**src/rtl/vga_pkg.sv**
```systemverilog
// vga_pkg: shared timing defaults and helpers for the VGA raster generator.
//   - DEF_* : 640x480@60Hz timing from a 100 MHz clock (CLK_DIV = 4 -> 25 MHz pixels)
//   - CNT_W / FRAME_W : scan-counter and frame-counter bus widths
//   - SYNC_ACTIVE : level driven on hSync/vSync during the sync pulse
//   - in_span() : half-open range test lo <= v < hi, unsigned
package vga_pkg;

  localparam int unsigned CNT_W   = 10;
  localparam int unsigned FRAME_W = 8;

  localparam int unsigned DEF_CLK_DIV     = 4;
  localparam int unsigned DEF_H_TOTAL     = 800;
  localparam int unsigned DEF_H_SYNC      = 96;
  localparam int unsigned DEF_H_ACT_START = 144;
  localparam int unsigned DEF_H_ACT_END   = 784;
  localparam int unsigned DEF_V_TOTAL     = 525;
  localparam int unsigned DEF_V_SYNC      = 2;
  localparam int unsigned DEF_V_ACT_START = 35;
  localparam int unsigned DEF_V_ACT_END   = 515;
  localparam int unsigned DEF_PIPE_STAGES = 2;

  localparam logic SYNC_ACTIVE = 1'b0;

  function automatic logic in_span(input logic [CNT_W-1:0] v,
                                   input logic [CNT_W-1:0] lo,
                                   input logic [CNT_W-1:0] hi);
    return (v >= lo) && (v < hi);
  endfunction

endpackage

```
**src/rtl/vga_sync_delay.sv**
```systemverilog
// vga_sync_delay: tick-enabled shift register used to delay the pad syncs so
// they line up with a renderer whose rgb output lags the scan counters.
// Ports:
//   i_clk  : clock
//   i_rst  : asynchronous active-high reset, every stage loads RESET_VAL
//   i_en   : shift enable (one pulse per pixel period)
//   i_d    : WIDTH-bit input
//   o_q    : i_d delayed by STAGES enabled shifts
module vga_sync_delay #(
  parameter int unsigned WIDTH     = 2,
  parameter int unsigned STAGES    = 2,
  parameter logic        RESET_VAL = 1'b1
) (
  input  logic             i_clk,
  input  logic             i_rst,
  input  logic             i_en,
  input  logic [WIDTH-1:0] i_d,
  output logic [WIDTH-1:0] o_q
);

  logic [WIDTH-1:0] r_sr [STAGES];

  always_ff @(posedge i_clk or posedge i_rst) begin
    if (i_rst) begin
      for (int unsigned i = 0; i < STAGES; i++) begin
        r_sr[i] <= {WIDTH{RESET_VAL}};
      end
    end else if (i_en) begin
      r_sr[0] <= i_d;
      for (int unsigned i = 1; i < STAGES; i++) begin
        r_sr[i] <= r_sr[i-1];
      end
    end
  end

  assign o_q = r_sr[STAGES-1];

endmodule

```
**src/rtl/vga_timing_gen.sv**
```systemverilog
// vga_timing_gen: VGA raster timing (default 640x480@60Hz from 100 MHz).
// Ports:
//   clk, rst     : system clock, asynchronous active-high reset
//   pix_tick     : one-clk pulse per pixel period, aligned with the new count
//   hCount       : horizontal position 0..H_TOTAL-1
//   vCount       : vertical position 0..V_TOTAL-1
//   bright       : (hCount,vCount) inside the active window
//   hSync/vSync  : active-low pad syncs
//   line_start   : one-clk pulse when hCount wraps to 0
//   frame_start  : one-clk pulse when (hCount,vCount) wraps to (0,0)
//   frame_count  : frames seen since reset, modulo 256
// Build option: define VGA_PIPE_ALIGN_EN to delay hSync/vSync by PIPE_STAGES
// pixel periods through vga_sync_delay.
module vga_timing_gen
  import vga_pkg::*;
#(
  parameter int unsigned CLK_DIV     = DEF_CLK_DIV,
  parameter int unsigned H_TOTAL     = DEF_H_TOTAL,
  parameter int unsigned H_SYNC      = DEF_H_SYNC,
  parameter int unsigned H_ACT_START = DEF_H_ACT_START,
  parameter int unsigned H_ACT_END   = DEF_H_ACT_END,
  parameter int unsigned V_TOTAL     = DEF_V_TOTAL,
  parameter int unsigned V_SYNC      = DEF_V_SYNC,
  parameter int unsigned V_ACT_START = DEF_V_ACT_START,
  parameter int unsigned V_ACT_END   = DEF_V_ACT_END,
  parameter int unsigned PIPE_STAGES = DEF_PIPE_STAGES
) (
  input  logic               clk,
  input  logic               rst,
  output logic               pix_tick,
  output logic [CNT_W-1:0]   hCount,
  output logic [CNT_W-1:0]   vCount,
  output logic               bright,
  output logic               hSync,
  output logic               vSync,
  output logic               line_start,
  output logic               frame_start,
  output logic [FRAME_W-1:0] frame_count
);

  localparam int unsigned DIV_W = (CLK_DIV > 1) ? $clog2(CLK_DIV) : 1;

  localparam logic [DIV_W-1:0] DIV_LAST  = DIV_W'(CLK_DIV - 1);
  localparam logic [CNT_W-1:0] H_LAST    = CNT_W'(H_TOTAL - 1);
  localparam logic [CNT_W-1:0] V_LAST    = CNT_W'(V_TOTAL - 1);
  localparam logic [CNT_W-1:0] H_SYNC_E  = CNT_W'(H_SYNC);
  localparam logic [CNT_W-1:0] V_SYNC_E  = CNT_W'(V_SYNC);
  localparam logic [CNT_W-1:0] H_ACT_S   = CNT_W'(H_ACT_START);
  localparam logic [CNT_W-1:0] H_ACT_E   = CNT_W'(H_ACT_END);
  localparam logic [CNT_W-1:0] V_ACT_S   = CNT_W'(V_ACT_START);
  localparam logic [CNT_W-1:0] V_ACT_E   = CNT_W'(V_ACT_END);

  if (CLK_DIV == 0 || PIPE_STAGES == 0) begin : g_bad_cfg
    $error("vga_timing_gen: CLK_DIV and PIPE_STAGES must be >= 1");
  end

  logic [DIV_W-1:0]   r_div;
  logic               r_tick;
  logic [CNT_W-1:0]   r_hcount;
  logic [CNT_W-1:0]   r_vcount;
  logic               r_bright;
  logic               r_hsync;
  logic               r_vsync;
  logic               r_line;
  logic               r_frame;
  logic [FRAME_W-1:0] r_frame_cnt;

  logic               w_adv;
  logic               w_h_wrap;
  logic               w_v_wrap;
  logic [CNT_W-1:0]   w_h_next;
  logic [CNT_W-1:0]   w_v_next;
  logic               w_bright_next;
  logic               w_hsync_next;
  logic               w_vsync_next;

  // Decode from next-state counters so registered bright/syncs land on the
  // same edge as the counters themselves.
  always_comb begin
    w_adv    = (r_div == DIV_LAST);
    w_h_wrap = (r_hcount == H_LAST);
    w_v_wrap = (r_vcount == V_LAST);
    w_h_next = w_h_wrap ? '0 : r_hcount + 1'b1;
    w_v_next = r_vcount;
    if (w_h_wrap) begin
      w_v_next = w_v_wrap ? '0 : r_vcount + 1'b1;
    end
    w_bright_next = in_span(w_h_next, H_ACT_S, H_ACT_E) &&
                    in_span(w_v_next, V_ACT_S, V_ACT_E);
    w_hsync_next  = (w_h_next < H_SYNC_E) ? SYNC_ACTIVE : ~SYNC_ACTIVE;
    w_vsync_next  = (w_v_next < V_SYNC_E) ? SYNC_ACTIVE : ~SYNC_ACTIVE;
  end

  // pix_tick is registered: it is high for the clk after the edge on which the
  // counters advanced, giving the first tick CLK_DIV clks after reset release.
  always_ff @(posedge clk or posedge rst) begin
    if (rst) begin
      r_div       <= '0;
      r_tick      <= 1'b0;
      r_hcount    <= '0;
      r_vcount    <= '0;
      r_bright    <= 1'b0;
      r_hsync     <= ~SYNC_ACTIVE;
      r_vsync     <= ~SYNC_ACTIVE;
      r_line      <= 1'b0;
      r_frame     <= 1'b0;
      r_frame_cnt <= '0;
    end else begin
      r_div   <= w_adv ? '0 : r_div + 1'b1;
      r_tick  <= w_adv;
      r_line  <= w_adv && w_h_wrap;
      r_frame <= w_adv && w_h_wrap && w_v_wrap;
      if (w_adv) begin
        r_hcount <= w_h_next;
        r_vcount <= w_v_next;
        r_bright <= w_bright_next;
        r_hsync  <= w_hsync_next;
        r_vsync  <= w_vsync_next;
        if (w_h_wrap && w_v_wrap) begin
          r_frame_cnt <= r_frame_cnt + 1'b1;
        end
      end
    end
  end

  assign pix_tick    = r_tick;
  assign hCount      = r_hcount;
  assign vCount      = r_vcount;
  assign bright      = r_bright;
  assign line_start  = r_line;
  assign frame_start = r_frame;
  assign frame_count = r_frame_cnt;

`ifdef VGA_PIPE_ALIGN_EN
  logic [1:0] w_sync_dly;

  // Shifts on the same edge the counters advance, so each stage is one full
  // pixel period of delay.
  vga_sync_delay #(
    .WIDTH     (2),
    .STAGES    (PIPE_STAGES),
    .RESET_VAL (1'b1)
  ) u_sync_delay (
    .i_clk (clk),
    .i_rst (rst),
    .i_en  (w_adv),
    .i_d   ({r_hsync, r_vsync}),
    .o_q   (w_sync_dly)
  );

  assign hSync = w_sync_dly[1];
  assign vSync = w_sync_dly[0];
`else
  assign hSync = r_hsync;
  assign vSync = r_vsync;
`endif

endmodule
```
**config.mk**
```make
export PLATFORM = ihp-sg13g2
export DESIGN_NAME = vga_timing_gen
export DESIGN_NICKNAME = d
export VERILOG_FILES = /design/src/rtl/vga_pkg.sv /design/src/rtl/vga_sync_delay.sv /design/src/rtl/vga_timing_gen.sv
export SDC_FILE = /design/constraint.sdc
export NUM_CORES = 1
export LEC_CHECK = 0
export BUFFER_PORTS_ARGS = -buffer_cell sg13g2_buf_2
export CAP_MARGIN = 15
export CORE_MARGIN = 24
export CORE_UTILIZATION = 56
export DETAILED_ROUTE_END_ITERATION = 10
export GPL_TIMING_DRIVEN = 0
export PLACE_DENSITY = 0.81
export SKIP_CTS_REPAIR_TIMING = 1
export SLEW_MARGIN = 20
export SYNTH_ARGS = -nofsm -noshare
export SYNTH_HDL_FRONTEND = slang
export SYNTH_HIERARCHICAL = 1
export SYNTH_SLANG_ARGS = --single-unit
```
**constraint.sdc**
```tcl
create_clock -name clk -period 1.7 [get_ports clk]
set_input_delay 0 -clock clk [delete_from_list [all_inputs] [get_ports clk]]
set_output_delay 0 -clock clk [all_outputs]
set_load 0.03 [all_outputs]
```
==> impl_metrics.env, run 1 <==
export IMPL_critPathLaunch="hCount[9]"
export IMPL_worstSetupPathType="flip-flop to flip-flop"
export IMPL_drt_drc_violations_left=0
export IMPL_rows=20
export IMPL_synth_seq_area_share_pct=51.4
export IMPL_layout_area_seq_um2=1760
export IMPL_slew_at_the_pin_with_the_worst_max_slew_slack_ns=0.260
export IMPL_route_detailed_vias_per_inst=5.91
export IMPL_routabilityCongestion=0.515
export IMPL_path_max_fanout=8
export IMPL_period_utilisation_layout_pct=90.4
export IMPL_floorplan_die_height_um=126
export IMPL_initial_antenna_violation_count=0
export IMPL_synth_ff_latch_count=36
export IMPL_number_of_different_library_cells_in_the_post_synthesis_netlist=29
export IMPL_path_clk_slew_ns=0.04
export IMPL_crit_chain="buf_1 -> and2_1 -> nand4_1 -> buf_1 -> buf_1 -> a21o_1 -> a22oi_1 -> a22oi_1 -> a221oi_1"
export IMPL_design_die_area_um2=15900
export IMPL_p_per_area_nw_per_um2=381
export IMPL_synth_top_cells_by_count="36 x sg13g2_dfrbpq_1, 20 x sg13g2_nand2_1, 19 x sg13g2_xnor2_1"
export IMPL_switching_share_pct=13.1
export IMPL_status="completed"
export IMPL_drt_pass1_iter_count=4
export IMPL_p_leak_nw=140
export IMPL_min_path_type="input port to asynchronous set/reset pin"
export IMPL_largest_cells_by_area_after_synthesis="sg13g2_dfrbpq_1 51%, sg13g2_xnor2_1 8.0%, sg13g2_o21ai_1 4.5%"
export IMPL_synth_largest_area_cell="sg13g2_dfrbpq_1"
export IMPL_tritoncts_buffer_count=9
export IMPL_timing_critical_path_to_type="flip-flop"
export IMPL_setup_slack_ns=0.164
export IMPL_crit_path_top_delay_cell="sg13g2_dfrbpq_1"
export IMPL_synth_largest_type_area_fraction_pct=51.4
export IMPL_final_hold_viol_count=0
export IMPL_die_width_um=126
export IMPL_cts_sink_count=36
export IMPL_pwr_share_seq_pct=73.6
export IMPL_internal_power_w=0.00133
export IMPL_nWellTaps=0
export IMPL_fin_setup_tns_ns=0
export IMPL_num_antenna_cells=0
export IMPL_critPathRequiredTime_ns=1.78
export IMPL_timing_max_transition_violations_final=0
export IMPL_power_switching_w=0.000200
export IMPL_power_ir_vdd_worst_uv=4320
export IMPL_drt_wirelength_per_cell_um=23.3
export IMPL_floorplan_io_pins=36
export IMPL_filler_cell_count=287
export IMPL_finalSetupViolations=0
export IMPL_crit_top_cell="sg13g2_buf_1"
export IMPL_finalNetCount=264
export IMPL_maxClockFrequency_mhz=651
export IMPL_grt_pass1_vias=1625
export IMPL_pwr_share_clk_pct=25.4
export IMPL_detailedPlace_worstSlack_ns=0.0687
export IMPL_ratio_of_cells_with_drive_above_1_in_the_final_layout_pct=19.7
export IMPL_syn_num_nets=202
export IMPL_synth_cells=200
export IMPL_final_setup_skew_ns=0.00415
export IMPL_critPathLaunchType="flip-flop"
export IMPL_fp_coreArea_um2=5910
export IMPL_crit_buf_inv=3
export IMPL_route_vias_total=1561
export IMPL_dr_first_iter_drc_count=98
export IMPL_grt_overflow=0
export IMPL_worst_path_dominant_cell_family="compound AO/OA/AOI/OAI gates"
export IMPL_rsz0062_at_grt="no"
export IMPL_placement_io_buffers=35
export IMPL_max_capacitance_violation_count=0
export IMPL_clock_tree_buffer_depth=2
export IMPL_grt_first_pass_wirelength_um=10100
export IMPL_finalWirelength_um=6160
export IMPL_synth_flop_cell="sg13g2_dfrbpq_1"
export IMPL_netlist_area_um2=3430
export IMPL_h_tree_depth=3
export IMPL_syn_avg_cell_area_um2=17.1
export IMPL_area_added_between_synthesis_and_finish_pct=17.3
export IMPL_synth_most_common_cell="sg13g2_dfrbpq_1"
export IMPL_antenna_violating_nets_post_route=0
export IMPL_yosys_warnings=3
export IMPL_share_comb_of_total_power_pct=0.9
export IMPL_arrival_ns=1.62
export IMPL_drv_fanout=0
export IMPL_start_util_pct=58.0
export IMPL_critical_path_reg2reg_startpoint="hCount[9]"
export IMPL_tritoncts="done"
export IMPL_worstSkewPairLatency_ns=0.22
export IMPL_period_needed_ns=1.54
export IMPL_largest_net_degree_at_the_start_of_global_routing=9
export IMPL_multi_input_gate_area_um2=1520
export IMPL_cts_root_buffer="sg13g2_buf_4"
export IMPL_slew_headroom_pct=89.6
export IMPL_util_after_layout_pct=68.0
export IMPL_critPathMaxStageDelay_ns=0.19
export IMPL_post_dp_hpwl_um=4740
export IMPL_gr_usage_all_layers_pct=5.73
worst paths after layout:
path,to,slack [ns],depth (start not counted)
setup / recovery,bright,0.16,9
hold / removal,hSync,0.13,3
setup reg to reg,bright,0.16,9
hold reg to reg,r_div[0],0.28,1
max in group asynchronous,frame_count[7],1.03,5
min in group clk,r_div[0],0.28,1
logic make-up (layout without fill, tap and decap cells):
family	after synthesis	count (layout)	share of synthesized area [%]
xor+xnor	24	24	10.2
compound gates	34	34	9.84
mux	3	3	1.59
flops	36	36	51.4
simple gates	80	80	22.5
buf+inv	23	87	4.50
sequential cells by signal (all words and copies together) (netlist names):
register,count
hCount,10
vCount,10
frame_count,8
r_div,2
bright,1
frame_start,1
hSync,1
line_start,1
pix_tick,1
vSync,1
tightest hold or removal path: cells and delay by family:
kind,cells,cell delay (ns)
buf+inv,3,0.23
per-layer routing:
metal   up-vias  routed length, µm  GRT usage [%]
Metal1      863                  -              -
Metal4        0                121              0
Metal3       20               2650           8.90
Metal5        -                  0              0
Metal2      678               3390           14.7
area by class of cell:
cell class	count	share of cell area (%)
sequential	36	43.8
timing repair buffer	51	10.8
buffer	9	1.94
inverter	14	1.89
clock inverter	4	0.541
clock buffer	9	3.25
multi-input combinational	141	37.8
per-stage QoR:
step                      power [W]  hold slack (ns)  instance area (µm²)  cells
after floorplan             0.00115            0.215                 3430    200
after global placement      0.00115            0.257                 3750    235
after detailed placement    0.00115            0.259                 3850    249
after CTS                   0.00154            0.129                 4000    262
after global routing        0.00158            0.152                 4020    264
final                       0.00153            0.133                 4020    264
power groups by stage:
stage	combinational [W]	sequential [W]	clock [W]
2_1_floorplan	0.00000789	0.00114	0
5_1_grt	0.0000162	0.00113	0.000437
3_5_place_dp	0.0000148	0.00114	0
6_report	0.0000142	0.00113	0.000390
4_1_cts	0.0000148	0.00113	0.000402
3_3_place_gp	0.0000111	0.00114	0
cells in the final DEF (no fill, tap or decap), types with 3 or more instances in the layout:
cell type / count
sg13g2_buf_2: 38
sg13g2_dfrbpq_1: 36
sg13g2_buf_1: 21
sg13g2_nand2_1: 20
sg13g2_xnor2_1: 19
sg13g2_inv_1: 18
sg13g2_o21ai_1: 17
sg13g2_nand3_1: 14
sg13g2_nor2_1: 11
sg13g2_buf_4: 10
sg13g2_a21oi_1: 8
sg13g2_nor4_1: 7
sg13g2_and4_1: 6
sg13g2_nand4_1: 5
sg13g2_xor2_1: 5
sg13g2_a22oi_1: 4
sg13g2_and2_1: 3
sg13g2_a21o_1: 3
sg13g2_mux2_1: 3
Power figures use the tool's default switching activity.
==> run 2, diff against run 1 <==
--- a/config.mk
+++ b/config.mk
@@ -12,5 +12,5 @@
 export DETAILED_ROUTE_END_ITERATION = 10
 export GPL_TIMING_DRIVEN = 0
-export PLACE_DENSITY = 0.81
+export PLACE_DENSITY_LB_ADDON = 0.15
 export SKIP_CTS_REPAIR_TIMING = 1
 export SLEW_MARGIN = 20
==> constraint.sdc (replaced) <==
create_clock -name clk -period 1.7 [get_ports clk]
set_input_delay 0.17 -clock clk [delete_from_list [all_inputs] [get_ports clk]]
set_output_delay 0.17 -clock clk [all_outputs]
set_load 0.03 [all_outputs]
==> run 2 against run 1 <==
First-iteration DRC count is 15% lower; sequential share of layout area is 0.079 points lower; wire length is 1.1% lower; worst setup slack worse by 0.017 ns; clock skew is 0.00061 ns lower; register-to-register slack worse by 0.02 ns; power is 0.21% higher; critical path depth stayed put; critical endpoint unchanged; largest cell class unchanged.
==> impl_metrics.env, run 2 (synthesis gave the netlist of run 1 again) <==
export IMPL_min_path_type="input port to asynchronous set/reset pin"
export IMPL_mostFrequentLayoutCells="38 x sg13g2_buf_2, 36 x sg13g2_dfrbpq_1, 22 x sg13g2_buf_1"
export IMPL_placement_cell_area_um2=3850
export IMPL_start_util_pct=58.0
export IMPL_grt_overflow=0
export IMPL_die_width_um=126
export IMPL_area_added_between_synthesis_and_finish_pct=17.5
export IMPL_drt_wirelength_per_cell_um=23.0
export IMPL_initial_antenna_violation_count=0
export IMPL_timing_max_transition_violations_final=0
export IMPL_rrSetupSlack_ns=0.15
export IMPL_multi_input_gate_area_um2=1520
export IMPL_maxClockFrequency_mhz=644
export IMPL_floorplan_io_pins=36
export IMPL_finalWirelength_um=6100
export IMPL_fin_setup_tns_ns=0
export IMPL_tritoncts="done"
export IMPL_layout_area_seq_um2=1760
export IMPL_drt_pass1_iter_count=4
export IMPL_period_needed_ns=1.55
export IMPL_finalSetupViolations=0
export IMPL_num_antenna_cells=0
export IMPL_final_setup_skew_ns=0.00355
export IMPL_p_per_area_nw_per_um2=381
export IMPL_filler_cell_count=302
export IMPL_critPathLaunchType="flip-flop"
export IMPL_gr_usage_all_layers_pct=5.63
export IMPL_antenna_violating_nets_post_route=0
export IMPL_nWellTaps=0
export IMPL_dr_first_iter_drc_count=83
export IMPL_arrival_ns=1.62
export IMPL_final_hold_viol_count=0
export IMPL_p_leak_nw=137
export IMPL_post_dp_hpwl_um=4640
export IMPL_tritoncts_buffer_count=9
export IMPL_design_die_area_um2=15900
export IMPL_timing_rr_end="bright"
export IMPL_fp_coreArea_um2=5910
export IMPL_layout_cell_area_non_filler_um2=4030
export IMPL_floorplan_die_height_um=126
export IMPL_grt_pass1_vias=1655
export IMPL_routabilityCongestion=0.513
export IMPL_worst_r2r_path_depth=9
export IMPL_slew_headroom_pct=89.8
export IMPL_drv_fanout=0
export IMPL_period_utilisation_layout_pct=91.4
export IMPL_cts_sink_count=36
export IMPL_path_max_fanout=8
export IMPL_placement_io_buffers=35
export IMPL_critical_path_reg2reg_startpoint="hCount[6]"
export IMPL_slew_at_the_pin_with_the_worst_max_slew_slack_ns=0.256
export IMPL_rows=20
export IMPL_timing_critical_path_to_type="flip-flop"
export IMPL_max_capacitance_violation_count=0
export IMPL_h_tree_depth=3
export IMPL_grt_first_pass_wirelength_um=10100
export IMPL_layout_cells_most_common="sg13g2_buf_2"
export IMPL_finalNetCount=265
export IMPL_route_vias_total=1589
export IMPL_path_clk_slew_ns=0.04
export IMPL_cts_root_buffer="sg13g2_buf_4"
export IMPL_route_detailed_vias_per_inst=6.00
export IMPL_largest_net_degree_at_the_start_of_global_routing=9
export IMPL_worstSkewPairLatency_ns=0.22
export IMPL_power_ir_vdd_worst_uv=3560
export IMPL_critPathRequiredTime_ns=1.77
export IMPL_worstSetupPathType="flip-flop to flip-flop"
export IMPL_drt_drc_violations_left=0
export IMPL_ratio_of_cells_with_drive_above_1_in_the_final_layout_pct=19.6
export IMPL_clock_tree_buffer_depth=2
export IMPL_status="completed"
-- run 2: changes by cell type in the layout (fill, tap and decap cells not counted), sizes merged --
cell,delta
buf,+1
-- run 2: worst max-delay path by stage --
stage / from / endpoint / slack, ns / depth (start not counted)
after global routing: vCount[5] / frame_count[7] / -0.01 / 8
after CTS: vCount[5] / frame_count[7] / 0.06 / 8
final: hCount[6] / bright / 0.15 / 9
after global placement: hCount[0] / frame_count[7] / 0.16 / 6
after detailed placement: vCount[5] / frame_count[7] / 0.08 / 8
after floorplan: vCount[5] / frame_count[7] / 0.22 / 7
-- run 2: power by group --
group | switching [W] | internal, W
clock network | 0.000192 | 0.000201
logic | 0.0000114 | 0.00000274
registers | 0 | 0.00113
-- run 2: final cells by class --
type | count | area share [%]
Clock buffer | 9 | 3.24
Sequential cell | 36 | 43.8
Clock inverter | 4 | 0.540
Multi-Input combinational cell | 141 | 37.7
Inverter | 14 | 1.89
Buffer | 9 | 1.94
Timing Repair Buffer | 52 | 10.9
-- run 2: metal layers --
metal	track usage, %	wire, µm
Metal2	14.1	3160
Metal3	9.01	2800
Metal4	0	137
Metal5	0	0
-- run 2: through the flow --
stage / instances / hold slack, ns / power (W) / utilization (%) / setup WS [ns]
after global routing: 265 / 0.262 / 0.00159 / 68.1 / -0.00993
after CTS: 262 / 0.254 / 0.00155 / 67.6 / 0.0616
after floorplan: 200 / 0.248 / 0.00115 / - / 0.216
after global placement: 235 / 0.258 / 0.00115 / 63.3 / 0.160
after detailed placement: 249 / 0.262 / 0.00115 / 65.1 / 0.0797
final: 265 / 0.260 / 0.00153 / 68.1 / 0.147
-- run 2: worst max-delay path, cell delays in order, from the launching register on --
cell,delay [ns]
sg13g2_dfrbpq_1,0.18
sg13g2_buf_2,0.12
sg13g2_nor3_2,0.18
sg13g2_nand4_1,0.16
sg13g2_buf_1,0.11
sg13g2_buf_1,0.15
sg13g2_a21o_1,0.15
sg13g2_a22oi_1,0.10
sg13g2_a22oi_1,0.09
sg13g2_a221oi_1,0.18
==> run 3, diff against run 2 <==
CORE_UTILIZATION = 40   (was 56)
GPL_TIMING_DRIVEN = 1   (was 0)
==> run 3 against run 2 <==
Count of clock-buffer cells in the layout unchanged; non-clock buffer count down 5; highest routed layer unchanged; sequential power about the same; cell area down 1.3%; via count down 1.4%; critical endpoint is now vCount[8]; clock skew about the same.
==> impl_metrics.env, run 3 (synthesis gave the netlist of run 1 again) <==
export IMPL_path_clk_slew_ns=0.04
export IMPL_maxClockFrequency_mhz=683
export IMPL_num_antenna_cells=0
export IMPL_nWellTaps=0
export IMPL_ratio_of_cells_with_drive_above_1_in_the_final_layout_pct=18.8
export IMPL_grt_pass1_vias=1649
export IMPL_worstSkewPairLatency_ns=0.23
export IMPL_finalSetupViolations=0
export IMPL_drt_pass1_iter_count=4
export IMPL_finalPower_w=0.00154
export IMPL_timing_rr_end="vCount[8]"
export IMPL_rows=23
export IMPL_gr_usage_all_layers_pct=4.73
export IMPL_largest_net_degree_at_the_start_of_global_routing=9
export IMPL_mostFrequentLayoutCells="37 x sg13g2_buf_2, 36 x sg13g2_dfrbpq_1, 20 x sg13g2_nand2_1"
export IMPL_critPathRequiredTime_ns=1.81
export IMPL_start_util_pct=42.8
export IMPL_p_per_area_nw_per_um2=387
export IMPL_final_setup_skew_ns=0.00351
export IMPL_cts_sink_count=36
export IMPL_min_path_type="input port to asynchronous set/reset pin"
export IMPL_floorplan_io_pins=36
export IMPL_p_leak_nw=268
export IMPL_rrSetupSlack_ns=0.24
export IMPL_pwr_share_clk_pct=25.8
export IMPL_routabilityCongestion=0.504
export IMPL_initial_antenna_violation_count=0
export IMPL_area_added_between_synthesis_and_finish_pct=16.0
export IMPL_crit_path_top_delay_cell="sg13g2_nor3_1"
export IMPL_floorplan_die_height_um=141
export IMPL_worst_path_dominant_cell_family="simple AND/OR/NAND/NOR gates"
export IMPL_crit_chain="and4_1 -> nand4_1 -> nor3_1 -> nand4_1 -> xnor2_1"
export IMPL_crit_top_cell="sg13g2_nand4_1"
export IMPL_max_capacitance_violation_count=0
export IMPL_switching_share_pct=13.5
export IMPL_period_utilisation_layout_pct=86.1
export IMPL_arrival_ns=1.57
export IMPL_tritoncts="done"
export IMPL_grt_first_pass_wirelength_um=10300
export IMPL_timing_critical_path_to_type="flip-flop"
export IMPL_finalWirelength_um=6400
export IMPL_placement_io_buffers=35
export IMPL_power_ir_vdd_worst_uv=3920
export IMPL_final_hold_viol_count=0
export IMPL_route_vias_total=1567
export IMPL_timing_max_transition_violations_final=0
export IMPL_worstSetupPathDepth=5
export IMPL_share_comb_of_total_power_pct=1.0
export IMPL_drt_drc_violations_left=0
export IMPL_finalNetCount=260
export IMPL_status="completed"
export IMPL_antenna_violating_nets_post_route=0
export IMPL_critPathLaunchType="flip-flop"
export IMPL_slew_headroom_pct=88.6
export IMPL_post_dp_hpwl_um=5010
export IMPL_grt_overflow=0
export IMPL_period_needed_ns=1.46
export IMPL_worst_r2r_path_depth=5
export IMPL_tritoncts_buffer_count=9
export IMPL_cts_root_buffer="sg13g2_buf_4"
export IMPL_critical_path_reg2reg_startpoint="hCount[0]"
export IMPL_rsz0062_at_grt="no"
export IMPL_h_tree_depth=3
export IMPL_drv_fanout=0
export IMPL_internal_power_w=0.00133
export IMPL_drt_wirelength_per_cell_um=24.6
export IMPL_path_max_fanout=7
export IMPL_critPathLaunch="hCount[0]"
export IMPL_crit_buf_inv=0
export IMPL_pwr_share_seq_pct=73.2
export IMPL_power_switching_w=0.000207
export IMPL_dr_first_iter_drc_count=93
export IMPL_clock_tree_buffer_depth=2
export IMPL_fin_setup_tns_ns=0
export IMPL_die_width_um=141
export IMPL_layout_cells_most_common="sg13g2_buf_2"
export IMPL_route_detailed_vias_per_inst=6.03
export IMPL_design_die_area_um2=19800
export IMPL_util_after_layout_pct=49.6
export IMPL_critPathMaxStageDelay_ns=0.31
export IMPL_cp_endpoint="vCount[8]"
export IMPL_worstSetupPathType="flip-flop to flip-flop"
export IMPL_fp_coreArea_um2=8010
export IMPL_slew_at_the_pin_with_the_worst_max_slew_slack_ns=0.287
[run 3: power by group through the flow]
| stage | sequential, W | clock, W | combinational [W] |
|---|---|---|---|
| after global placement | 0.00114 | 0 | 0.0000155 |
| after global routing | 0.00113 | 0.000440 | 0.0000170 |
| after CTS | 0.00113 | 0.000408 | 0.0000156 |
| after detailed placement | 0.00114 | 0 | 0.0000156 |
| final | 0.00113 | 0.000397 | 0.0000152 |
| after floorplan | 0.00114 | 0 | 0.00000789 |
[run 3: layer usage]
metal   global-route usage (%)  vias to the layer above  wire [µm]
Metal1                       -                      841          -
Metal2                    11.2                      709       3240
Metal3                    8.03                       17       3110
Metal4                       0                        0         62
Metal5                       0                        -          0
[run 3: final cells by class]
type / instances / area, µm²
clock buffers: 9 / 131
clock inverters: 4 / 21.8
fillers: 486 / 4040
inverters: 14 / 76.2
multi-input cells: 141 / 1510
flip-flops and latches: 36 / 1760
repair buffers: 56 / 474
[run 3: worst min-delay path by stage]
stage	from	endpoint	slack (ns)	cells past startpoint
finish	rst	vSync	0.27	2
global route	rst	frame_count[6]	0.28	2
CTS	rst	frame_count[6]	0.27	2
detailed placement	r_div[1]	r_div[1]	0.27	1
global placement	r_div[1]	r_div[1]	0.26	1
floorplan	r_div[0]	r_div[0]	0.25	1
[run 3: through the flow]
stage	setup WS [ns]	instance area, µm²	cells	hold slack [ns]
after floorplan	0.216	3430	200	0.248
after global placement	0.195	3820	247	0.262
after detailed placement	0.222	3820	247	0.268
after CTS	0.217	3980	260	0.267
after global routing	0.0558	3980	260	0.284
final	0.236	3980	260	0.271
